This design was run with modified .lib files in place of the original ASAP7 PDK's. Gate delays, capacitances and power were changed (see the excerpt below), so these are not the results of the original ASAP7. The PDK's .lef, .gds and wire RC files are unchanged.

### src/rtl/data_mem_arbiter_pkg.sv
// Shared definitions for the data memory arbiter.
//   - default sizing for the core array and the data memory
//   - FSM state encoding (2 bits, legacy-compatible localparams)
//   - grant_width(): width of a core index, never narrower than 1 bit
package data_mem_arbiter_pkg;

    localparam int CORE_COUNT_DEF = 4;
    localparam int DATA_WIDTH_DEF = 12;
    localparam int DEPTH_DEF      = 4096;
    localparam int ADDR_WIDTH_DEF = $clog2(DEPTH_DEF);

    function automatic int grant_width(input int n);
        return (n > 1) ? $clog2(n) : 1;
    endfunction

    localparam int GRANT_W = grant_width(CORE_COUNT_DEF);

    localparam logic [1:0] ST_IDLE    = 2'd0;
    localparam logic [1:0] ST_ISSUE   = 2'd1;
    localparam logic [1:0] ST_CAPTURE = 2'd2;
    localparam logic [1:0] ST_DONE    = 2'd3;

endpackage

### src/rtl/data_mem_arbiter_if.sv
// Bundle between the core array, the arbiter and the single-port data memory.
//   Core side : req, reqWrEn, reqAddr, reqData (in to arbiter), ack, rdData (out)
//   Memory side: memWrEn, memAddress, memDataIn (out of arbiter), memDataOut (in)
// Handshake: core i raises req[i] with reqWrEn/reqAddr/reqData stable and keeps
// it high until it sees ack[i]; ack[i] is a single-cycle pulse and completes the
// access (rdData is valid in that cycle for a read). The core drops req on the
// edge that samples ack; the arbiter does not look at req again before then.
// modport master: the arbiter's view. modport slave: cores + memory view.
interface data_mem_arbiter_if
    import data_mem_arbiter_pkg::*;
#(
    parameter int CORE_COUNT = CORE_COUNT_DEF,
    parameter int DATA_WIDTH = DATA_WIDTH_DEF,
    parameter int ADDR_WIDTH = ADDR_WIDTH_DEF
);
    logic [CORE_COUNT-1:0]            req;
    logic [CORE_COUNT-1:0]            reqWrEn;
    logic [CORE_COUNT*ADDR_WIDTH-1:0] reqAddr;
    logic [CORE_COUNT*DATA_WIDTH-1:0] reqData;
    logic [CORE_COUNT-1:0]            ack;
    logic [DATA_WIDTH-1:0]            rdData;
    logic                             memWrEn;
    logic [ADDR_WIDTH-1:0]            memAddress;
    logic [DATA_WIDTH-1:0]            memDataIn;
    logic [DATA_WIDTH-1:0]            memDataOut;

    modport master (
        input  req, reqWrEn, reqAddr, reqData, memDataOut,
        output ack, rdData, memWrEn, memAddress, memDataIn
    );

    modport slave (
        output req, reqWrEn, reqAddr, reqData, memDataOut,
        input  ack, rdData, memWrEn, memAddress, memDataIn
    );
endinterface

### src/rtl/data_mem_arbiter_rr_priority_picker.sv
// Combinational round-robin picker.
//   req_i        : request vector, one bit per core
//   last_grant_i : index of the most recently granted core
//   valid_o      : at least one request present
//   winner_o     : first requesting core scanning last+1, last+2, ... (wrapping)
// The wrap is an explicit compare so CORE_COUNT need not be a power of two.
module rr_priority_picker #(
    parameter int CORE_COUNT = 4,
    parameter int GW         = 2
) (
    input  logic [CORE_COUNT-1:0] req_i,
    input  logic [GW-1:0]         last_grant_i,
    output logic                  valid_o,
    output logic [GW-1:0]         winner_o
);
    logic [GW-1:0] scan_idx;

    always_comb begin
        valid_o  = 1'b0;
        winner_o = '0;
        scan_idx = last_grant_i;
        for (int k = 0; k < CORE_COUNT; k++) begin
            scan_idx = (scan_idx == GW'(CORE_COUNT - 1)) ? '0 : scan_idx + GW'(1);
            if (!valid_o && req_i[scan_idx]) begin
                valid_o  = 1'b1;
                winner_o = scan_idx;
            end
        end
    end
endmodule

### src/rtl/data_mem_arbiter.sv
// Round-robin initiator for the shared single-port data memory.
//   clk, rstN   : single clock, asynchronous active-low reset
//   bus         : core request/ack side and memory port (master modport)
//   dbg_state_o : current FSM state for observation
// One access takes IDLE -> ISSUE -> CAPTURE -> DONE; every output is registered.
// memWrEn is high only in the ISSUE cycle, so each write strobes exactly once.
module data_mem_arbiter
    import data_mem_arbiter_pkg::*;
#(
    parameter int CORE_COUNT = CORE_COUNT_DEF,
    parameter int DATA_WIDTH = DATA_WIDTH_DEF,
    parameter int DEPTH      = DEPTH_DEF,
    parameter int ADDR_WIDTH = $clog2(DEPTH)
) (
    input  logic                clk,
    input  logic                rstN,
    data_mem_arbiter_if.master  bus,
    output logic [1:0]          dbg_state_o
);
    localparam int GW = grant_width(CORE_COUNT);

    logic [1:0]            state_q, state_d;
    logic [GW-1:0]         grant_q, grant_d;
    logic [GW-1:0]         last_q, last_d;
    logic                  op_wr_q, op_wr_d;
    logic [CORE_COUNT-1:0] ack_q, ack_d;
    logic [DATA_WIDTH-1:0] rd_q, rd_d;
    logic                  wr_q, wr_d;
    logic [ADDR_WIDTH-1:0] addr_q, addr_d;
    logic [DATA_WIDTH-1:0] din_q, din_d;

    logic                  pick_valid;
    logic [GW-1:0]         pick_idx;

    rr_priority_picker #(
        .CORE_COUNT (CORE_COUNT),
        .GW         (GW)
    ) u_picker (
        .req_i        (bus.req),
        .last_grant_i (last_q),
        .valid_o      (pick_valid),
        .winner_o     (pick_idx)
    );

    always_comb begin
        state_d = state_q;
        grant_d = grant_q;
        last_d  = last_q;
        op_wr_d = op_wr_q;
        ack_d   = ack_q;
        rd_d    = rd_q;
        wr_d    = wr_q;
        addr_d  = addr_q;
        din_d   = din_q;
        case (state_q)
            ST_IDLE: begin
                wr_d = 1'b0;
                if (pick_valid) begin
                    grant_d = pick_idx;
                    last_d  = pick_idx;
                    addr_d  = bus.reqAddr[int'(pick_idx)*ADDR_WIDTH +: ADDR_WIDTH];
                    din_d   = bus.reqData[int'(pick_idx)*DATA_WIDTH +: DATA_WIDTH];
                    wr_d    = bus.reqWrEn[pick_idx];
                    op_wr_d = bus.reqWrEn[pick_idx];
                    state_d = ST_ISSUE;
                end
            end
            ST_ISSUE: begin
                // Memory acts on this edge; the strobe must not last longer.
                wr_d    = 1'b0;
                state_d = ST_CAPTURE;
            end
            ST_CAPTURE: begin
                // Registered read data is on memDataOut now; writes keep old rdData.
                if (!op_wr_q) rd_d = bus.memDataOut;
                ack_d          = '0;
                ack_d[grant_q] = 1'b1;
                state_d        = ST_DONE;
            end
            default: begin
                // DONE: the core drops req on this edge, so req is ignored here.
                ack_d   = '0;
                state_d = ST_IDLE;
            end
        endcase
    end

    always_ff @(posedge clk or negedge rstN) begin
        if (!rstN) begin
            state_q <= ST_IDLE;
            grant_q <= '0;
            last_q  <= GW'(CORE_COUNT - 1);
            op_wr_q <= 1'b0;
            ack_q   <= '0;
            rd_q    <= '0;
            wr_q    <= 1'b0;
            addr_q  <= '0;
            din_q   <= '0;
        end else begin
            state_q <= state_d;
            grant_q <= grant_d;
            last_q  <= last_d;
            op_wr_q <= op_wr_d;
            ack_q   <= ack_d;
            rd_q    <= rd_d;
            wr_q    <= wr_d;
            addr_q  <= addr_d;
            din_q   <= din_d;
        end
    end

    assign bus.ack        = ack_q;
    assign bus.rdData     = rd_q;
    assign bus.memWrEn    = wr_q;
    assign bus.memAddress = addr_q;
    assign bus.memDataIn  = din_q;
    assign dbg_state_o    = state_q;
endmodule

### src/flat_wrapper.sv
// flat-port wrapper written by rule: the top's interface ports become plain ports
module data_mem_arbiter_flat import data_mem_arbiter_pkg::*;
#(
    parameter int CORE_COUNT = CORE_COUNT_DEF,
    parameter int DATA_WIDTH = DATA_WIDTH_DEF,
    parameter int DEPTH      = DEPTH_DEF,
    parameter int ADDR_WIDTH = $clog2(DEPTH)
)
  (clk, rstN, dbg_state_o, bus_req, bus_reqWrEn, bus_reqAddr, bus_reqData, bus_memDataOut, bus_ack, bus_rdData, bus_memWrEn, bus_memAddress, bus_memDataIn);
  data_mem_arbiter_if #(.CORE_COUNT(CORE_COUNT), .DATA_WIDTH(DATA_WIDTH), .ADDR_WIDTH(ADDR_WIDTH)) bus_i ();
  input  logic clk;
  input  logic rstN;
  output logic [1:0] dbg_state_o;
  input wire logic [$bits(bus_i.req)-1:0] bus_req;
  input wire logic [$bits(bus_i.reqWrEn)-1:0] bus_reqWrEn;
  input wire logic [$bits(bus_i.reqAddr)-1:0] bus_reqAddr;
  input wire logic [$bits(bus_i.reqData)-1:0] bus_reqData;
  input wire logic [$bits(bus_i.memDataOut)-1:0] bus_memDataOut;
  output wire logic [$bits(bus_i.ack)-1:0] bus_ack;
  output wire logic [$bits(bus_i.rdData)-1:0] bus_rdData;
  output wire logic [$bits(bus_i.memWrEn)-1:0] bus_memWrEn;
  output wire logic [$bits(bus_i.memAddress)-1:0] bus_memAddress;
  output wire logic [$bits(bus_i.memDataIn)-1:0] bus_memDataIn;
  assign bus_i.req = bus_req;
  assign bus_i.reqWrEn = bus_reqWrEn;
  assign bus_i.reqAddr = bus_reqAddr;
  assign bus_i.reqData = bus_reqData;
  assign bus_i.memDataOut = bus_memDataOut;
  assign bus_ack = bus_i.ack;
  assign bus_rdData = bus_i.rdData;
  assign bus_memWrEn = bus_i.memWrEn;
  assign bus_memAddress = bus_i.memAddress;
  assign bus_memDataIn = bus_i.memDataIn;
  data_mem_arbiter #(.CORE_COUNT(CORE_COUNT), .DATA_WIDTH(DATA_WIDTH), .DEPTH(DEPTH), .ADDR_WIDTH(ADDR_WIDTH)) u_core (.clk(clk), .rstN(rstN), .bus(bus_i), .dbg_state_o(dbg_state_o));
endmodule
### config.mk
export PLATFORM = asap7
export DESIGN_NAME = data_mem_arbiter_flat
export DESIGN_NICKNAME = d
export VERILOG_FILES = /design/src/rtl/data_mem_arbiter_pkg.sv /design/src/rtl/data_mem_arbiter_if.sv /design/src/rtl/data_mem_arbiter_rr_priority_picker.sv /design/src/rtl/data_mem_arbiter.sv /design/src/flat_wrapper.sv
export SDC_FILE = /design/constraint.sdc
export NUM_CORES = 1
export LEC_CHECK = 0
export BC_NLDM_LIB_FILES = /design/modified/asap7sc7p5t_AO_RVT_FF_nldm_211120.lib /design/modified/asap7sc7p5t_INVBUF_RVT_FF_nldm_220122.lib /design/modified/asap7sc7p5t_OA_RVT_FF_nldm_211120.lib /design/modified/asap7sc7p5t_SIMPLE_RVT_FF_nldm_211120.lib /design/modified/asap7sc7p5t_SEQ_RVT_FF_nldm_220123.lib
export BUFFER_PORTS_ARGS = -buffer_cell BUFx2_ASAP7_75t_R
export CORE_AREA = 1.2 1.2 10.8 11
export CORNER = BC
export CTS_CLUSTER_SIZE = 10
export DETAILED_ROUTE_END_ITERATION = 7
export DIE_AREA = 0 0 12 12.2
export PLACE_DENSITY = 0.84
export SYNTH_ARGS = -nofsm -noshare
export SYNTH_HDL_FRONTEND = slang
export SYNTH_SLANG_ARGS = --single-unit
export TNS_END_PERCENT = 20
### constraint.sdc
# times in ps, capacitances in fF
create_clock -name clk -period 300 [get_ports clk]
set_input_delay 30 -clock clk [delete_from_list [all_inputs] [get_ports clk]]
set_output_delay 30 -clock clk [all_outputs]
set_load 0.5 [all_outputs]
### asap7_excerpts/config.mk
# Some lines of asap7/config.mk
# The design's config.mk overrides what is set with ?=.
export DONT_USE_CELLS          = *x1p*_ASAP7* *xp*_ASAP7*
export DONT_USE_CELLS          += SDF* ICG*
export PLACE_DENSITY ?= 0.60
export MIN_ROUTING_LAYER       ?= M2
export MIN_CLK_ROUTING_LAYER   ?= M4
export MAX_ROUTING_LAYER       ?= M7
### asap7_excerpts/tech.lef
# Some lines of asap7/lef/asap7_tech_1x_201209.lef
LAYER M1
  TYPE ROUTING ;
  DIRECTION VERTICAL ;
  PITCH 0.036 ;
  WIDTH 0.018 ;
END M1
LAYER M2
  TYPE ROUTING ;
  DIRECTION HORIZONTAL ;
  WIDTH 0.018 ;
  PITCH 0.045 0.036 ;
END M2
LAYER M3
  TYPE ROUTING ;
  DIRECTION VERTICAL ;
  PITCH 0.036 ;
  WIDTH 0.018 ;
END M3
LAYER M4
  TYPE ROUTING ;
  DIRECTION HORIZONTAL ;
  PITCH 0.048 ;
  WIDTH 0.024 ;
END M4
LAYER M5
  TYPE ROUTING ;
  DIRECTION VERTICAL ;
  PITCH 0.048 ;
  WIDTH 0.024 ;
END M5
LAYER M6
  TYPE ROUTING ;
  DIRECTION HORIZONTAL ;
  PITCH 0.064 ;
  WIDTH 0.032 ;
END M6
LAYER M7
  TYPE ROUTING ;
  DIRECTION VERTICAL ;
  PITCH 0.064 ;
  WIDTH 0.032 ;
  TYPE ROUTING ;
  DIRECTION VERTICAL ;
END M7
# Some lines of asap7/lef/asap7sc7p5t_28_R_1x_220121a.lef
SITE asap7sc7p5t
  CLASS CORE ;
  SIZE 0.054 BY 0.270 ;
END asap7sc7p5t
### asap7_excerpts/setRC.tcl
# Some lines of asap7/setRC.tcl
# Resistance in kohm and capacitance in fF, per um of wire. Final timing uses extracted values instead.
set_layer_rc -layer M2 -resistance 4.62311E-02 -capacitance 1.84542E-01
set_layer_rc -layer M3 -resistance 3.63251E-02 -capacitance 1.53955E-01
set_layer_rc -layer M4 -resistance 2.03083E-02 -capacitance 1.89434E-01
set_layer_rc -layer M5 -resistance 1.93005E-02 -capacitance 1.71593E-01
set_layer_rc -layer M6 -resistance 1.18619E-02 -capacitance 1.76146E-01
set_layer_rc -layer M7 -resistance 1.25311E-02 -capacitance 1.47030E-01
set_wire_rc -signal -resistance 3.23151E-02 -capacitance 1.73323E-01
set_wire_rc -clock -resistance 5.13971E-02 -capacitance 1.44549E-01
### asap7_excerpts/modified/cells.lib
/* Modified .lib (not the original ASAP7 values) */
/* Excerpt of the modified library that the flow read. Cells: for some kinds of gate, the type with
   the most instances after synthesis of the first run. Some cells of the worst setup path after
   layout of the first run are included. Some of that path's arcs have their delay table, with only
   the index points near the path's slews and loads. Of an arc's conditions, only those that set its
   delay on the path are kept. The other tables are samples, cut to their first index points. All
   files have the units and conditions of the first. Other cells, attributes and tables are omitted.
   */
/* /design/modified/asap7sc7p5t_AO_RVT_FF_nldm_211120.lib (modified) */
library (asap7sc7p5t_AO_RVT_FF_nldm_211120) {
  delay_model : table_lookup;
  capacitive_load_unit (1,ff);
  leakage_power_unit : "1pW";
  time_unit : "1ps";
  voltage_unit : "1V";
  nom_voltage : 0.77;
  lu_table_template (delay_template_7x7_x1) {
    variable_1 : input_net_transition;
    variable_2 : total_output_net_capacitance;
  }
  power_lut_template (power_template_7x7_x1) {
    variable_1 : input_transition_time;
    variable_2 : total_output_net_capacitance;
  }
  cell (AO21x1_ASAP7_75t_R) {
    area : 0.08748;
    leakage_power () {
      value : 116.461;
    }
    pin (Y) {
      direction : output;
      function : "(A1 * A2) + (B)";
      internal_power () {
        related_pin : "B";
        when : "(!A1 * !A2)";
        rise_power (power_template_7x7_x1) {
          index_1 ("5, 10");
          index_2 ("0.72, 1.44, 2.88");
          values ( \
            "0.0834572, 0.0873834, 0.0907883", \
            "0.0794499, 0.0826807, 0.0862049" \
          );
        }
      }
    }
    pin (A1) {
      direction : input;
      capacitance : 0.595208;
    }
    pin (A2) {
      direction : input;
      capacitance : 0.608806;
    }
    pin (B) {
      direction : input;
      capacitance : 0.609084;
    }
  }
  cell (AO221x2_ASAP7_75t_R) {
    area : 0.16038;
    pin (Y) {
      direction : output;
      function : "(A1 * A2) + (B1 * B2) + (C)";
      timing () {
        related_pin : "C";
        timing_sense : positive_unate;
        timing_type : combinational;
        when : "(A1 * !A2 * !B1 * !B2)";
        cell_rise (delay_template_7x7_x1) {
          index_1 ("10, 20");
          index_2 ("1.44, 2.88, 5.76");
          values ( \
            "15.6363, 17.8455, 21.7211", \
            "18.3528, 20.548, 24.3639" \
          );
        }
      }
    }
    pin (A1) {
      direction : input;
      capacitance : 0.502986;
    }
    pin (A2) {
      direction : input;
      capacitance : 0.469852;
    }
    pin (B1) {
      direction : input;
      capacitance : 0.547804;
    }
    pin (B2) {
      direction : input;
      capacitance : 0.515646;
    }
    pin (C) {
      direction : input;
      capacitance : 0.512638;
    }
  }
}
/* /design/modified/asap7sc7p5t_INVBUF_RVT_FF_nldm_220122.lib (modified) */
library (asap7sc7p5t_INVBUF_RVT_FF_nldm_211120) {
  lu_table_template (delay_template_7x7_x1) {
    variable_1 : input_net_transition;
    variable_2 : total_output_net_capacitance;
  }
  cell (BUFx2_ASAP7_75t_R) {
    area : 0.0729;
    leakage_power () {
      value : 94.8067;
    }
    pin (Y) {
      direction : output;
      function : "A";
    }
    pin (A) {
      direction : input;
      capacitance : 0.652057;
    }
  }
  cell (BUFx3_ASAP7_75t_R) {
    area : 0.08748;
    pin (Y) {
      direction : output;
      function : "A";
      timing () {
        related_pin : "A";
        timing_sense : positive_unate;
        timing_type : combinational;
        cell_rise (delay_template_7x7_x1) {
          index_1 ("5, 10, 20, 40");
          index_2 ("5.76, 11.52, 23.04");
          values ( \
            "13.0965, 17.4014, 25.7303", \
            "14.3082, 18.6069, 26.937", \
            "16.5195, 20.7834, 29.1162", \
            "19.489, 23.8277, 32.1235" \
          );
        }
      }
    }
    pin (A) {
      direction : input;
      capacitance : 0.78367;
    }
  }
  cell (INVx1_ASAP7_75t_R) {
    area : 0.04374;
    leakage_power () {
      value : 56.7522;
    }
    pin (Y) {
      direction : output;
      function : "!A";
      timing () {
        related_pin : "A";
        timing_sense : negative_unate;
        timing_type : combinational;
        cell_rise (delay_template_7x7_x1) {
          index_1 ("5, 10");
          index_2 ("0.72, 1.44");
          values ( \
            "4.63325, 6.39499", \
            "5.95176, 7.89517" \
          );
        }
      }
    }
    pin (A) {
      direction : input;
      capacitance : 0.567484;
    }
  }
}
/* /design/modified/asap7sc7p5t_OA_RVT_FF_nldm_211120.lib (modified) */
library (asap7sc7p5t_OA_RVT_FF_nldm_211120) {
  lu_table_template (delay_template_7x7_x1) {
    variable_1 : input_net_transition;
    variable_2 : total_output_net_capacitance;
  }
  cell (OA211x2_ASAP7_75t_R) {
    area : 0.11664;
    pin (Y) {
      direction : output;
      function : "(A1 * B * C) + (A2 * B * C)";
      timing () {
        related_pin : "B";
        timing_sense : positive_unate;
        timing_type : combinational;
        when : "(A1 * !A2 * C)";
        cell_rise (delay_template_7x7_x1) {
          index_1 ("5, 10, 20, 40");
          index_2 ("1.44, 2.88, 5.76");
          values ( \
            "27.3799, 31.3168, 37.8609", \
            "28.7764, 32.7122, 39.2591", \
            "31.7015, 35.6379, 42.1794", \
            "36.2783, 40.2483, 46.8761" \
          );
        }
      }
    }
    pin (A1) {
      direction : input;
      capacitance : 0.562813;
    }
    pin (A2) {
      direction : input;
      capacitance : 0.593236;
    }
    pin (B) {
      direction : input;
      capacitance : 0.454498;
    }
    pin (C) {
      direction : input;
      capacitance : 0.465151;
    }
  }
  cell (OA21x2_ASAP7_75t_R) {
    area : 0.10206;
    leakage_power () {
      value : 240.338;
    }
    pin (Y) {
      direction : output;
      function : "(A1 * B) + (A2 * B)";
      timing () {
        related_pin : "A1";
        timing_sense : positive_unate;
        timing_type : combinational;
        cell_rise (delay_template_7x7_x1) {
          index_1 ("10, 20, 40");
          index_2 ("1.44, 2.88");
          values ( \
            "23.6388, 27.1375", \
            "27.5118, 30.9745", \
            "33.1883, 36.7376" \
          );
        }
      }
    }
    pin (A1) {
      direction : input;
      capacitance : 0.643091;
    }
    pin (A2) {
      direction : input;
      capacitance : 0.67443;
    }
    pin (B) {
      direction : input;
      capacitance : 0.661774;
    }
  }
}
/* /design/modified/asap7sc7p5t_SIMPLE_RVT_FF_nldm_211120.lib (modified) */
library (asap7sc7p5t_SIMPLE_RVT_FF_nldm_250407) {
  lu_table_template (delay_template_7x7) {
    variable_1 : input_net_transition;
    variable_2 : total_output_net_capacitance;
  }
  power_lut_template (power_template_7x7) {
    variable_1 : input_transition_time;
    variable_2 : total_output_net_capacitance;
  }
  cell (AND2x2_ASAP7_75t_R) {
    area : 0.08748;
    cell_leakage_power : 184.607;
    leakage_power () {
      value : 184.607;
    }
    pin (Y) {
      direction : output;
      function : "(A * B)";
      timing () {
        related_pin : "B";
        timing_sense : positive_unate;
        timing_type : combinational;
        cell_rise (delay_template_7x7) {
          index_1 ("20, 40, 80, 160");
          index_2 ("1.44, 2.88");
          values ( \
            "26.7038, 30.2777", \
            "31.746, 35.3921", \
            "38.3054, 42.0183", \
            "46.1428, 50.1681" \
          );
        }
      }
      internal_power () {
        related_pin : "B";
        rise_power (power_template_7x7) {
          index_1 ("5, 10");
          index_2 ("1.44, 2.88");
          values ( \
            "0.317611, 0.328217", \
            "0.312808, 0.322079" \
          );
        }
      }
    }
    pin (A) {
      direction : input;
      capacitance : 0.52594;
    }
    pin (B) {
      direction : input;
      capacitance : 0.53662;
    }
  }
  cell (NAND2x2_ASAP7_75t_R) {
    area : 0.1458;
    pin (Y) {
      direction : output;
      function : "(!A) + (!B)";
      timing () {
        related_pin : "A";
        timing_sense : negative_unate;
        timing_type : combinational;
        cell_rise (delay_template_7x7) {
          index_1 ("20, 40, 80");
          index_2 ("1.44, 2.88");
          values ( \
            "13.8145, 16.56", \
            "18.5065, 22.0375", \
            "25.4036, 30.0013" \
          );
        }
      }
    }
    pin (A) {
      direction : input;
      capacitance : 2.12008;
    }
    pin (B) {
      direction : input;
      capacitance : 2.24398;
    }
  }
  cell (NAND3x1_ASAP7_75t_R) {
    area : 0.16038;
    cell_leakage_power : 193.219;
    leakage_power () {
      value : 193.219;
    }
    pin (Y) {
      direction : output;
      function : "(!A) + (!B) + (!C)";
    }
    pin (A) {
      direction : input;
      capacitance : 1.43489;
    }
    pin (B) {
      direction : input;
      capacitance : 1.39578;
    }
    pin (C) {
      direction : input;
      capacitance : 1.34674;
    }
  }
  cell (NOR2x1_ASAP7_75t_R) {
    area : 0.08748;
    cell_leakage_power : 49.5427;
    leakage_power () {
      value : 49.5427;
    }
    pin (Y) {
      direction : output;
      function : "(!A * !B)";
      timing () {
        related_pin : "A";
        timing_sense : negative_unate;
        timing_type : combinational;
        cell_rise (delay_template_7x7) {
          index_1 ("5, 10, 20");
          index_2 ("0.72, 1.44");
          values ( \
            "7.2763, 9.30214", \
            "8.58328, 10.6738", \
            "10.2671, 12.7595" \
          );
        }
      }
    }
    pin (A) {
      direction : input;
      capacitance : 0.947813;
    }
    pin (B) {
      direction : input;
      capacitance : 0.960645;
    }
  }
  cell (OR3x2_ASAP7_75t_R) {
    area : 0.10206;
    cell_leakage_power : 121.691;
    leakage_power () {
      value : 121.691;
    }
    pin (Y) {
      direction : output;
      function : "(A) + (B) + (C)";
      timing () {
        related_pin : "A";
        timing_sense : positive_unate;
        timing_type : combinational;
        cell_rise (delay_template_7x7) {
          index_1 ("5, 10, 20");
          index_2 ("1.44, 2.88, 5.76");
          values ( \
            "10.6454, 12.6998, 16.4062", \
            "12.0583, 14.1106, 17.8255", \
            "14.3198, 16.4012, 20.132" \
          );
        }
      }
    }
    pin (A) {
      direction : input;
      capacitance : 0.674208;
    }
    pin (B) {
      direction : input;
      capacitance : 0.631528;
    }
    pin (C) {
      direction : input;
      capacitance : 0.66271;
    }
  }
  cell (TIEHIx1_ASAP7_75t_R) {
    area : 0.04374;
    cell_leakage_power : 1.09835;
    leakage_power () {
      value : 1.09835;
    }
    pin (H) {
      direction : output;
      function : "1";
    }
  }
  cell (XOR2x2_ASAP7_75t_R) {
    area : 0.16038;
    cell_leakage_power : 282.319;
    leakage_power () {
      value : 282.319;
    }
    pin (Y) {
      direction : output;
      function : "(A * !B) + (!A * B)";
      timing () {
        related_pin : "A";
        timing_sense : non_unate;
        timing_type : combinational;
        cell_rise (delay_template_7x7) {
          index_1 ("5, 10, 20");
          index_2 ("1.44, 2.88, 5.76");
          values ( \
            "26.7568, 29.7514, 34.849", \
            "28.4565, 31.4558, 36.5524", \
            "31.4124, 34.4142, 39.514" \
          );
        }
      }
    }
    pin (A) {
      direction : input;
      capacitance : 0.786703;
    }
    pin (B) {
      direction : input;
      capacitance : 0.854575;
    }
  }
}
/* /design/modified/asap7sc7p5t_SEQ_RVT_FF_nldm_220123.lib (modified) */
library (asap7sc7p5t_SEQ_RVT_FF_nldm_220123) {
  lu_table_template (delay_template_7x7) {
    variable_1 : input_net_transition;
    variable_2 : total_output_net_capacitance;
  }
  power_lut_template (passive_power_template_7x1) {
    variable_1 : input_transition_time;
  }
  cell (DFFASRHQNx1_ASAP7_75t_R) {
    area : 0.37908;
    leakage_power () {
      value : 242.152;
    }
    pin (QN) {
      direction : output;
      function : "IQN";
      timing () {
        related_pin : "CLK";
        timing_sense : non_unate;
        timing_type : rising_edge;
        cell_fall (delay_template_7x7) {
          index_1 ("20, 40, 80");
          index_2 ("2.88, 5.76, 11.52");
          values ( \
            "60.2969, 71.6614, 89.9898", \
            "65.1793, 76.553, 94.8925", \
            "71.6832, 83.0517, 101.411" \
          );
        }
      }
    }
    pin (CLK) {
      direction : input;
      capacitance : 0.553467;
      internal_power () {
        when : "(!D * !RESETN * !SETN * !QN)";
        rise_power (passive_power_template_7x1) {
          index_1 ("5, 10, 20");
          values ( \
            "0.337845, 0.332957, 0.328222" \
          );
        }
      }
    }
    pin (D) {
      direction : input;
      capacitance : 0.685772;
    }
    pin (RESETN) {
      direction : input;
      capacitance : 0.8832;
    }
    pin (SETN) {
      direction : input;
      capacitance : 1.28091;
    }
    ff (IQN,IQNN) {
      clear : "!SETN";
      clocked_on : "CLK";
      next_state : "!D";
      preset : "!RESETN";
    }
  }
}
(results with the modified .lib)
* Use of the excerpt's cells after synthesis of the first run
Instances and area:
- AND2x2 | count 71, total area 6.211 µm²
- INVx1 | count 49, total area 2.143 µm²
- DFFASRHQNx1 | count 48, total area 18.196 µm²
- AO21x1 | count 47, total area 4.112 µm²
- BUFx2 | count 20, total area 1.458 µm²
- OA21x2 | count 19, total area 1.939 µm²
- NOR2x1 | count 15, total area 1.312 µm²
- AO221x2 | count 2, total area 0.321 µm²
- OA211x2 | count 2, total area 0.233 µm²
- NAND3x1 | count 1, total area 0.160 µm²
- XOR2x2 | count 1, total area 0.160 µm²
- NAND2x2 | count 1, total area 0.146 µm²
- OR3x2 | count 1, total area 0.102 µm²
- TIEHIx1 | count 1, total area 0.044 µm²
- other types (12) | count 44, total area 6.051 µm²
- total | count 322, total area 42.588 µm²

* Cell delays on the worst setup path of the routed design of the first run
With extracted wires. A load is pins plus wire; the timer also models wire resistance, so a delay can differ from the table's value at that load.
Start of the path: kind flip-flop to flip-flop, clock arrival at the launching flip-flop 35.2 ps
Arcs:
- DFFASRHQNx1 | timing arc CLK to QN, edge in and out rise to fall, input wire delay 0.0 ps, input transition 29.6 ps, fanout 4, load 5.11 fF, cell delay 71.3 ps
- NAND2x2 | timing arc A to Y, edge in and out fall to rise, input wire delay 0.3 ps, input transition 46.2 ps, fanout 2, load 1.32 fF, cell delay 19.3 ps
- OA211x2 | timing arc B to Y, edge in and out rise to rise, input wire delay 0.1 ps, input transition 19.5 ps, fanout 2, load 1.98 fF, cell delay 33.0 ps
- OA21x2 | timing arc A2 to Y, edge in and out rise to rise, input wire delay 0.1 ps, input transition 16.5 ps, fanout 2, load 1.65 fF, cell delay 25.6 ps
- BUFx3 | timing arc A to Y, edge in and out rise to rise, input wire delay 0.1 ps, input transition 13.2 ps, fanout 34, load 22.05 fF, cell delay 21.1 ps
- AND2x2 | timing arc B to Y, edge in and out rise to rise, input wire delay 9.9 ps, input transition 51.6 ps, fanout 1, load 0.69 fF, cell delay 31.7 ps
- OA21x2 | timing arc A1 to Y, edge in and out rise to rise, input wire delay 0.0 ps, input transition 10.6 ps, fanout 1, load 0.55 fF, cell delay 21.7 ps
- AO221x2 | timing arc C to Y, edge in and out rise to rise, input wire delay 0.0 ps, input transition 10.2 ps, fanout 1, load 0.74 fF, cell delay 14.6 ps
At the end point: data arrival time 284.1 ps, data required time 319.7 ps, path slack 35.7 ps

(results with the modified .lib)
==> Implementation_results.wiki, run 1 <==
{| class="wikitable"
! Metric !! Value
|-
| Status || complete, no violations
|-
| Global-route wire length before repair || around 1700 um
|-
| Maximum clock insertion buffer count || 2
|-
| Share of the clock period used by the worst path || 88.11%
|-
| CTS Root Buffer Type || BUFx2_ASAP7_75t_R
|-
| Initial DRT Pass Iterations || 3
|-
| Min Clock Period, post-route || 264.3 ps
|-
| Number of buffers inserted during clock tree synthesis || 5
|-
| Worst ir drop on vdd || a little over 7 mV
|-
| Global placer's final weighted congestion || roughly 0.53
|-
| Number of hold violations in the final report || 0
|-
| Register bit total from synthesis || 48
|-
| Number of global-route vias before repair || between 3000 and 4000
|-
| Most used DFF post-synth || DFFASRHQNx1_ASAP7_75t_R
|-
| Sequential share of the synthesized area || ~43%
|-
| Arrival time of data at the critical path endpoint || ~280 ps
|-
| M4 wirelength from detailed routing || around 150 um
|-
| Num Clock Sinks || 48
|-
| CP Class || reg2reg
|-
| DIE WIDTH || between 10 and 15 um
|-
| Total Neg Setup Slack || 0 ps
|-
| Vias after detailed routing || 3665
|-
| CTS tree || built
|-
| DRC violation count after routing || 0
|-
| Hold Slack || between 6 and 7 ps
|-
| Total I/O pin count || 161
|-
| Sum of routed wire length over all layers || approximately 1100 um
|-
| Data required time of the worst path || ~320 ps
|-
| Slew Limit Fails || 0
|-
| Avg Vias per Cell || a little over 6
|-
| Post-CTS Setup Inserts || 0
|-
| Total setup violations reported at the end of the flow || 0
|-
| Floorplan Core Area || roughly 90 sq um
|-
| Avg WL per Cell || roughly 1.8 um
|-
| Count of nets left with antenna violations after detail routing || 0
|-
| Final design instance area without fill || 58.70 sq um
|-
| Estimated wirelength of the detail-placed design || 847.4 um
|-
| Type of the tightest min-delay check || in2async
|-
| Effective utilization at floorplan || 47.15%
|-
| Number of diodes added for antenna fixing || 0
|-
| Power per cell area || between 20000 and 25000 nW/um^2
|-
| Count of synthesis-stage warnings from yosys || 1
|-
| Clock-pin slew on the worst setup and hold paths || between 20 and 30 ps
|-
| Slew Limit Headroom || about 55%
|-
| Pin count of the biggest net entering global routing || 52
|-
| Max Freq || 3783 MHz
|-
| Netlist Area Pre-Place || about 43 sq um
|-
| # fillers || 490
|-
| Total Die Area || between 100 and 150 sq um
|-
| GRT Resource Usage Total || under 10%
|-
| Element type at the critical path end || flip-flop
|-
| Startpoint class of the critical path || flip-flop
|-
| Die Span Y || between 10 and 15 um
|-
| Instance area after placement || roughly 57 sq um
|-
| Fraction of layout cells with a size suffix above 1 || 54.41%
|-
| Post-Syn Area per Cell || ~0.13 sq um
|-
| Net total in the final layout || 650
|-
| Slew at the pin with the worst max-slew slack || approximately 140 ps
|-
| Number of cells produced by synthesis || around 320
|-
| Leakage power total || 44.43 nW
|-
| Netlist cell types || 26
|-
| PortBufs || 160
|-
| Placement row count || 35
|-
| Critical path fanouts, max || 34
|-
| Count of H-tree levels built during CTS || 2
|-
| Worst setup slack after placement || about 48 ps
|-
| Worst clock skew || around 4.3 ps
|-
| Area grow syn2layout || 37.83%
|-
| Total grt overflow || 0
|-
| M2 wire length || 363 um
|-
| MaxCap Viol Count || 0
|-
| RSZ-0062 raised after global routing || no
|-
| Clock latency on the worst-skew pair || approximately 35 ps
|-
| Routed wl M3 || between 400 and 500 um
|-
| Detailed router's first-iteration violation count || 80
|-
| Async SR Flop Fraction || between 90% and 100%
|-
| Fin worst setup slack || between 30 and 40 ps
|}
==> Yosys cell counts, types with 2 or more instances <==
| library cell | n | area, sq um |
|---|---|---|
| AND2x2_ASAP7_75t_R | 71 | 6.211 |
| AND2x4_ASAP7_75t_R | 4 | 0.5832 |
| AND3x1_ASAP7_75t_R | 2 | 0.1750 |
| AO21x1_ASAP7_75t_R | 47 | 4.112 |
| AO221x1_ASAP7_75t_R | 23 | 3.353 |
| AO221x2_ASAP7_75t_R | 2 | 0.3208 |
| AO222x2_ASAP7_75t_R | 2 | 0.3499 |
| AO32x1_ASAP7_75t_R | 4 | 0.4666 |
| AOI21x1_ASAP7_75t_R | 2 | 0.2333 |
| BUFx2_ASAP7_75t_R | 20 | 1.458 |
| BUFx6f_ASAP7_75t_R | 2 | 0.2916 |
| DFFASRHQNx1_ASAP7_75t_R | 48 | 18.20 |
| INVx1_ASAP7_75t_R | 49 | 2.143 |
| NOR2x1_ASAP7_75t_R | 15 | 1.312 |
| OA211x2_ASAP7_75t_R | 2 | 0.2333 |
| OA21x2_ASAP7_75t_R | 19 | 1.939 |
==> worst max-delay path: stages, from the launching register on <==
cell,delay (ps)
DFFASRHQNx1_ASAP7_75t_R,71
NAND2x2_ASAP7_75t_R,19
OA211x2_ASAP7_75t_R,33
OA21x2_ASAP7_75t_R,26
BUFx3_ASAP7_75t_R,21
AND2x2_ASAP7_75t_R,32
OA21x2_ASAP7_75t_R,22
AO221x2_ASAP7_75t_R,15
==> sequential cells by signal, indices dropped and copies added, names as in the netlist <==
name and count:
u_core.bus.rdData 12, u_core.bus.memWrEn 1, u_core.bus.memAddress 12, u_core.last_q 2
u_core.bus.ack 4, u_core.grant_q 2, u_core.dbg_state_o 2, u_core.op_wr_q 1
u_core.bus.memDataIn 12
==> power by group <==
group | switching [mW] | total, mW | internal [mW]
clock network | 0.0864 | 0.114 | 0.0272
registers | 0.0626 | 0.474 | 0.411
logic | 0.366 | 0.704 | 0.337
==> worst paths after layout <==
check | slack [ps] | cells after the start | end | start
max reg2reg | 36 | 7 | u_core.bus.memDataIn[7] | u_core.last_q[0]
max | 36 | 7 | u_core.bus.memDataIn[7] | u_core.last_q[0]
min | 7 | 1 | u_core.bus.memDataIn[5] | rstN
max in group asynchronous | 225 | 1 | u_core.last_q[0] | rstN
min reg2reg | 48 | 1 | u_core.grant_q[0] | u_core.grant_q[0]
min in group clk | 9 | 3 | u_core.bus.rdData[10] | bus_memDataOut[10]
==> per-stage QoR <==
| step | instances | util, % | power (mW) |
|---|---|---|---|
| global placement | 584 | 63.41 | 1.173 |
| CTS | 603 | 64.99 | 1.302 |
| global route | 603 | 64.99 | 1.354 |
| finish | 603 | 64.99 | 1.291 |
| detailed placement | 584 | 63.41 | 1.189 |
| floorplan | 369 | - | 0.9968 |
==> placed cells by master (no fill, tap or decap), types with 2 or more instances in the layout <==
cell and count:
AND2x2_ASAP7_75t_R 71, AND2x4_ASAP7_75t_R 4, AND3x1_ASAP7_75t_R 2, AO21x1_ASAP7_75t_R 47
AO221x1_ASAP7_75t_R 23, AO221x2_ASAP7_75t_R 2, AO222x2_ASAP7_75t_R 2, AO32x1_ASAP7_75t_R 4
AOI21x1_ASAP7_75t_R 2, BUFx2_ASAP7_75t_R 176, BUFx3_ASAP7_75t_R 6, DFFASRHQNx1_ASAP7_75t_R 48
INVx1_ASAP7_75t_R 49, INVx4_ASAP7_75t_R 3, NOR2x1_ASAP7_75t_R 15, OA211x2_ASAP7_75t_R 2
OA21x2_ASAP7_75t_R 19, TIEHIx1_ASAP7_75t_R 48
==> area by class of cell <==
| cell class | instances | area [sq um] | area share, % |
|---|---|---|---|
| multi-input combinational | 202 | 20.46 | 34.85 |
| timing repair buffer | 178 | 13.14 | 22.38 |
| clock inverter | 3 | 0.2624 | 0.4471 |
| clock buffer | 5 | 0.3645 | 0.6210 |
| inverter | 49 | 2.143 | 3.651 |
| sequential | 48 | 18.20 | 31.00 |
| tap | 70 | 2.041 | 3.477 |
| tie | 48 | 2.100 | 3.577 |
==> routing by layer <==
layer	track usage [%]	vias up	part of all wire, %
M5	3.987	0	8.0
M1	-	1443	-
M4	5.455	73	14
M2	17.36	1882	34
M6	0	0	0
M7	0	-	0
M3	16.41	267	43
==> kinds of logic (layout without fill, tap and decap cells) <==
family	after synthesis	count (layout)	share of synthesized area (%)
AOI/OAI and AO/OA	103	103	26.60
and+or+nand+nor	98	98	21.05
buffers and inverters	71	235	9.141
DFF	48	48	42.73
other	1	48	0.1027
xor gates and xnor gates	1	1	0.3766
==> repair_timing <==
action                                  4_1_cts  5_1_grt
resized for setup                             0        0
endpoints found under the setup margin        0        0
hold buffers                                 11        0
endpoints found under the hold margin        11        0
Note: power is estimated with default switching activity, not from simulation.
==> inputs of run 2 (changes only) <==
--- a/config.mk
+++ b/config.mk
@@ -6,13 +6,13 @@
 export NUM_CORES = 1
 export LEC_CHECK = 0
 export BC_NLDM_LIB_FILES = /design/modified/asap7sc7p5t_AO_RVT_FF_nldm_211120.lib /design/modified/asap7sc7p5t_INVBUF_RVT_FF_nldm_220122.lib /design/modified/asap7sc7p5t_OA_RVT_FF_nldm_211120.lib /design/modified/asap7sc7p5t_SIMPLE_RVT_FF_nldm_211120.lib /design/modified/asap7sc7p5t_SEQ_RVT_FF_nldm_220123.lib
-export BUFFER_PORTS_ARGS = -buffer_cell BUFx2_ASAP7_75t_R
-export CORE_AREA = 1.2 1.2 10.8 11
+export CORE_AREA = 1.2 1.2 9.8 10
 export CORNER = BC
 export CTS_CLUSTER_SIZE = 10
 export DETAILED_ROUTE_END_ITERATION = 7
-export DIE_AREA = 0 0 12 12.2
-export PLACE_DENSITY = 0.84
+export DIE_AREA = 0 0 11 11.2
+export DONT_BUFFER_PORTS = 1
+export PLACE_DENSITY = 0.8
 export SYNTH_ARGS = -nofsm -noshare
 export SYNTH_HDL_FRONTEND = slang
 export SYNTH_SLANG_ARGS = --single-unit
(results with the modified .lib)
==> Implementation_results.wiki, run 2 (synthesis results as in run 1) <==
{| class="wikitable"
! Metric !! Value
|-
| DIE WIDTH || 11 um (-8.3%)
|-
| Depth of the worst register-to-register path || 7 (unchanged)
|-
| # fillers || 413 (-16%)
|-
| Switching part of the total power || 41.03% (+1.1 points)
|-
| Cell count of the worst hold path || 2
|-
| Critical path fanouts, max || 32 (-5.9%)
|-
| Fin worst setup slack || 35.91 ps (+0.2487 ps)
|-
| M4 wirelength from detailed routing || 149 um (-2.6%)
|-
| Detailed router's first-iteration violation count || 99 (+24%)
|-
| Final total power || 1.169 mW (-9.5%)
|-
| Number of global-route vias before repair || 3077 (-18%)
|-
| Slew at the pin with the worst max-slew slack || 133.1 ps (-11.20 ps)
|-
| Total setup violations reported at the end of the flow || 0 (unchanged)
|-
| Most frequent cells in the layout || 71 x AND2x2_ASAP7_75t_R, 49 x INVx1_ASAP7_75t_R, 48 x DFFASRHQNx1_ASAP7_75t_R, 48 x TIEHIx1_ASAP7_75t_R, 47 x AO21x1_ASAP7_75t_R
|-
| Floorplan Core Area || 73.72 sq um (-18%)
|-
| Net total in the final layout || 504 (-22%)
|-
| Avg WL per Cell || 2.142 um (+22%)
|-
| Worst setup slack after placement || 48.42 ps (-0.01420 ps)
|-
| Internal power consumption || 689.5 uW (-11%)
|-
| Total Die Area || 123.2 sq um (-16%)
|-
| Power per cell area || 24420 nW/um^2 (+11%)
|-
| Count of H-tree levels built during CTS || 2 (unchanged)
|-
| Worst min-delay path endpoint || u_core.bus.memDataIn[1]
|-
| CP Class || reg2reg
|-
| Number of diodes added for antenna fixing || 0 (unchanged)
|-
| Net Sw Power || 479.7 uW (-6.9%)
|-
| Min Clock Period, post-route || 264.1 ps (-0.2487 ps)
|-
| Max Freq || 3787 MHz (about the same)
|-
| Setup slack of the most critical reg-to-reg path || 36 ps (about the same)
|-
| Maximum clock insertion buffer count || 2 (unchanged)
|-
| RSZ-0062 raised after global routing || no
|-
| Worst ir drop on vdd || 4.595 mV (-37%)
|-
| Area grow syn2layout || 12.43%
|-
| Total grt overflow || 0 (unchanged)
|-
| End of the worst register-to-register path || u_core.bus.memAddress[2]
|-
| PortBufs || 0 (-100%)
|-
| Num Clock Sinks || 48 (unchanged)
|-
| Post-CTS Setup Inserts || 0 (unchanged)
|-
| Startpoint class of the critical path || flip-flop
|-
| CTS tree || built
|-
| MaxCap Viol Count || 0 (unchanged)
|-
| DRC violation count after routing || 0 (unchanged)
|-
| Number of hold violations in the final report || 0 (unchanged)
|-
| Effective utilization at floorplan || 57.77% (+11 points)
|-
| Commonest non-fill, non-tap cell in the layout || AND2x2_ASAP7_75t_R
|-
| Total Neg Setup Slack || 0 ps (unchanged)
|-
| GRT Resource Usage Total || 9.326% (+0.59 points)
|-
| Global placer's final weighted congestion || 0.5423 (+3.3%)
|-
| Portion of total power attributed to the clock network || 9.0% (+0.2 points)
|-
| Arrival time of data at the critical path endpoint || 283 ps (about the same)
|-
| Placement row count || 32 (-8.6%)
|-
| M2 wire length || 302 um (-17%)
|-
| Reg-to-Reg Start || u_core.last_q[0]
|-
| Total I/O pin count || 161 (unchanged)
|-
| Fraction of layout cells with a size suffix above 1 || 37.05% (-17 points)
|-
| Slew Limit Headroom || 58.41% (+3.5 points)
|-
| Type of the tightest min-delay check || in2reg
|-
| Vias after detailed routing || 3142 (-14%)
|-
| Sum of routed wire length over all layers || 964 um (-8.8%)
|-
| Part of the power in registers || 40.7% (+4.0 points)
|-
| Leakage power total || 37.55 nW (-15%)
|-
| Status || complete, no violations
|-
| Number of buffers inserted during clock tree synthesis || 5 (unchanged)
|-
| Global-route wire length before repair || 1482 um (-13%)
|-
| Beginning of the worst hold path || bus_reqData[13]
|-
| Estimated wirelength of the detail-placed design || 771.9 um (-8.9%)
|-
| Die Span Y || 11.20 um (-8.2%)
|-
| Slew Limit Fails || 0 (unchanged)
|-
| Count of nets left with antenna violations after detail routing || 0 (unchanged)
|-
| Logic pwr share || 50.3% (-4.2 points)
|-
| Clock latency on the worst-skew pair || 34 ps (about the same)
|-
| Routed wl M3 || 414 um (-9.0%)
|-
| CTS Root Buffer Type || BUFx2_ASAP7_75t_R
|-
| Avg Vias per Cell || 6.982 (+15%)
|-
| Element type at the critical path end || flip-flop
|-
| Initial DRT Pass Iterations || 4 (+1)
|-
| Pin count of the biggest net entering global routing || 49 (-5.8%)
|-
| Data required time of the worst path || 319 ps (about the same)
|-
| Clock-pin slew on the worst setup and hold paths || 27 ps (-3 ps)
|-
| Share of the clock period used by the worst path || 88.03% (about the same)
|-
| Worst clock skew || 3.890 ps (-0.3917 ps)
|}
run 2: critical path: stages (launching register included):
cell                     delay [ps]
DFFASRHQNx1_ASAP7_75t_R          71
NAND2x2_ASAP7_75t_R              19
OA211x2_ASAP7_75t_R              33
OA21x2_ASAP7_75t_R               26
BUFx3_ASAP7_75t_R                21
AND2x2_ASAP7_75t_R               32
OA21x2_ASAP7_75t_R               22
AO221x1_ASAP7_75t_R              13
run 2: stage by stage:
step / std cells / hold WS [ps] / area, sq um / util, %
after floorplan: 369 / -0.4339 / 44.64 / -
after global placement: 420 / 10.86 / 45.66 / 61.95
after detailed placement: 420 / 10.77 / 45.66 / 61.95
after CTS: 443 / 0.04025 / 47.37 / 64.26
after global routing: 450 / 1.128 / 47.88 / 64.95
final: 450 / 2.534 / 47.88 / 64.95
run 2: worst max path at each step:
stage,slack [ps],start,to,depth (start not counted)
after floorplan,69,u_core.last_q[0],u_core.bus.memDataIn[6],7
after global placement,53,u_core.last_q[0],u_core.bus.memAddress[6],7
after detailed placement,48,u_core.last_q[0],u_core.bus.memAddress[4],7
after CTS,44,u_core.last_q[0],u_core.bus.memAddress[4],7
after global routing,32,u_core.last_q[0],u_core.bus.memAddress[2],7
final,36,u_core.last_q[0],u_core.bus.memAddress[2],7
run 2: metal layers:
layer  vias up  share of wire [%]  global-route usage [%]
M1        1150                  -                       -
M2        1632                 31                   17.35
M3         275                 43                   17.98
M4          85                 15                   5.588
M5           0                 10                   5.249
M6           0                  0                       0
M7           -                  0                       0
run 2: final cells by class:
type,instances,area [sq um],share of cell area [%]
clock buffer,5,0.3645,0.7613
timing repair buffer,32,2.581,5.390
tap,64,1.866,3.898
tie,48,2.100,4.385
inverter,49,2.143,4.476
clock inverter,2,0.1750,0.3654
multi-input combinational,202,20.46,42.72
sequential,48,18.20,38.00
run 2: power groups by stage:
stage | Combinational [mW] | Sequential (mW) | Clock, mW
floorplan | 0.534 | 0.463 | 0
global placement | 0.555 | 0.479 | 0
detailed placement | 0.565 | 0.483 | 0
CTS | 0.589 | 0.475 | 0.107
global route | 0.627 | 0.483 | 0.114
finish | 0.588 | 0.476 | 0.106
run 2: timing repair:
action / 4_1_cts / 5_1_grt
hold buffers: 16 / 7
endpoints found under the hold margin: 59 / 7
resized for setup: 0 / 0
==> inputs of run 3 (changes only) <==
==> constraint.sdc (replaced) <==
# times in ps, capacitances in fF
create_clock -name clk -period 300 [get_ports clk]
set_input_delay 30 -clock clk [delete_from_list [all_inputs] [get_ports clk]]
set_output_delay 30 -clock clk [all_outputs]
set_load 10 [all_outputs]
(results with the modified .lib)
==> Implementation_results.wiki, run 3 (synthesis results as in run 1) <==
{| class="wikitable"
! Metric !! Value
|-
| Floorplan Core Area || 73.72 sq um (unchanged)
|-
| Max Freq || 3888 MHz (+2.7%)
|-
| Avg Vias per Cell || 6.804 (-2.5%)
|-
| Total Neg Setup Slack || 0 ps (unchanged)
|-
| Share of the clock period used by the worst path || 85.74% (-2.3 points)
|-
| # fillers || 402 (-2.7%)
|-
| CTS tree || built
|-
| Count of H-tree levels built during CTS || 2 (unchanged)
|-
| Sum of routed wire length over all layers || 955 um (-0.93%)
|-
| Clock-pin slew on the worst setup and hold paths || 28 ps (about the same)
|-
| Power per cell area || 32500 nW/um^2 (+33%)
|-
| Multi-input combinational cell area || 20.46 sq um (unchanged)
|-
| Detailed router's first-iteration violation count || 87 (-12%)
|-
| Global placer's final weighted congestion || 0.5367 (-1.0%)
|-
| Number of buffers inserted during clock tree synthesis || 5 (unchanged)
|-
| Slew at the pin with the worst max-slew slack || 147.5 ps (+14.44 ps)
|-
| DRC violation count after routing || 0 (unchanged)
|-
| Placement row count || 32 (unchanged)
|-
| Estimated wirelength of the detail-placed design || 752.7 um (-2.5%)
|-
| MaxCap Viol Count || 0 (unchanged)
|-
| Area grow syn2layout || 12.43% (unchanged)
|-
| Critical path fanouts, max || 30 (-6.3%)
|-
| Avg WL per Cell || 2.122 um (-0.93%)
|-
| Clock latency on the worst-skew pair || 35 ps (about the same)
|-
| Most frequent cells in the layout || 71 x AND2x2_ASAP7_75t_R, 49 x INVx1_ASAP7_75t_R, 48 x DFFASRHQNx1_ASAP7_75t_R, 48 x TIEHIx1_ASAP7_75t_R, 47 x AO21x1_ASAP7_75t_R
|-
| Data required time of the worst path || 320 ps (about the same)
|-
| Count of nets left with antenna violations after detail routing || 0 (unchanged)
|-
| Worst ir drop on vdd || 6.185 mV (+35%)
|-
| Startpoint class of the critical path || flip-flop
|-
| CP Class || reg2reg
|-
| Commonest non-fill, non-tap cell in the layout || AND2x2_ASAP7_75t_R
|-
| Area used by sequential logic in the layout || 18.20 sq um (unchanged)
|-
| Total setup violations reported at the end of the flow || 0 (unchanged)
|-
| Min Clock Period, post-route || 257.2 ps (-6.867 ps)
|-
| Hold Buf Count CTS || 23 (+7)
|-
| Total Die Area || 123.2 sq um (unchanged)
|-
| Pin count of the biggest net entering global routing || 49 (unchanged)
|-
| Leakage power total || 37.54 nW (about the same)
|-
| Global-route wire length before repair || 1492 um (+0.67%)
|-
| Slew Limit Fails || 0 (unchanged)
|-
| Arrival time of data at the critical path endpoint || 277 ps (-7 ps)
|-
| GRT Resource Usage Total || 9.378% (+0.053 points)
|-
| DIE WIDTH || 11 um (unchanged)
|-
| Net total in the final layout || 504 (unchanged)
|-
| Type of the tightest min-delay check || in2async
|-
| Effective utilization at floorplan || 57.77% (unchanged)
|-
| Number of gates given a new drive strength after cts || 0 (unchanged)
|-
| Total grt overflow || 0 (unchanged)
|-
| Hold Slack || 1.477 ps (-1.057 ps)
|-
| Num Clock Sinks || 48 (unchanged)
|-
| CTS Root Buffer Type || BUFx2_ASAP7_75t_R
|-
| Fraction of layout cells with a size suffix above 1 || 37.05% (unchanged)
|-
| RSZ-0062 raised after global routing || no
|-
| Element type at the critical path end || flip-flop
|-
| Maximum clock insertion buffer count || 2 (unchanged)
|-
| Number of diodes added for antenna fixing || 0 (unchanged)
|-
| Number of global-route vias before repair || 3002 (-2.4%)
|-
| Slew Limit Headroom || 53.90% (-4.5 points)
|-
| Number of hold violations in the final report || 0 (unchanged)
|-
| Status || complete, no violations
|-
| PortBufs || 0 (unchanged)
|-
| Initial DRT Pass Iterations || 4 (unchanged)
|-
| Final total power || 1.556 mW (+33%)
|-
| Die Span Y || 11.20 um (unchanged)
|-
| Vias after detailed routing || 3062 (-2.5%)
|-
| Total I/O pin count || 161 (unchanged)
|-
| Post-CTS Setup Inserts || 0 (unchanged)
|-
| Worst clock skew || 3.984 ps (+0.09445 ps)
|}
run 3: cell counts in the layout (fill, tap and decap cells not counted):
No cell type changed its count.
run 3: metrics by stage:
stage / utilization (%) / worst slack, ps / area, sq um / instances
after floorplan: - / 68.84 / 44.64 / 369
after global placement: 61.95 / 54.90 / 45.66 / 420
after detailed placement: 61.95 / 48.84 / 45.66 / 420
after CTS: 64.95 / 44.36 / 47.88 / 450
after global routing: 64.95 / 35.71 / 47.88 / 450
final: 64.95 / 42.78 / 47.88 / 450
run 3: final cells by class:
type	count	share of cell area [%]
flip-flops and latches	48	38.00
well taps	64	3.898
inverters	49	4.476
multi-input cells	202	42.72
repair buffers	32	5.390
clock inverters	2	0.3654
clock buffers	5	0.7613
tie cells	48	4.385
run 3: worst paths after layout:
check	start	endpoint	slack [ps]	cells after the start
worst max register to register	u_core.last_q[0]	u_core.bus.memDataIn[11]	43	7
max in group asynchronous	rstN	u_core.last_q[1]	224	1
worst max-delay path	u_core.last_q[0]	u_core.bus.memDataIn[11]	43	7
worst min register to register	u_core.grant_q[0]	u_core.grant_q[0]	50	1
worst min-delay path	rstN	u_core.bus.ack[0]	1	1
min in group clk	bus_reqAddr[13]	u_core.bus.memAddress[1]	2	2
run 3: critical path, stage by stage, from the launching register on:
cell	delay [ps]
DFFASRHQNx1_ASAP7_75t_R	71
NAND2x2_ASAP7_75t_R	20
OA211x2_ASAP7_75t_R	34
OA21x2_ASAP7_75t_R	26
BUFx3_ASAP7_75t_R	22
AND2x2_ASAP7_75t_R	30
OA21x2_ASAP7_75t_R	22
AO221x1_ASAP7_75t_R	13
run 3: power breakdown:
part / switching [mW] / total, mW / internal [mW]
Sequential: 0.0630 / 0.475 / 0.411
Clock: 0.0827 / 0.108 / 0.0253
Combinational: 0.703 / 0.974 / 0.271
Total: 0.849 / 1.56 / 0.707
run 3: per-layer routing:
layer  vias to the layer above  global-route usage, %  wire length [um]
M7                           -                      0                 0
M6                           0                      0                 0
M5                           0                  5.249               100
M4                          91                  5.491               150
M3                         261                  16.52               391
M2                        1560                  19.48               313
M1                        1150                      -                 -
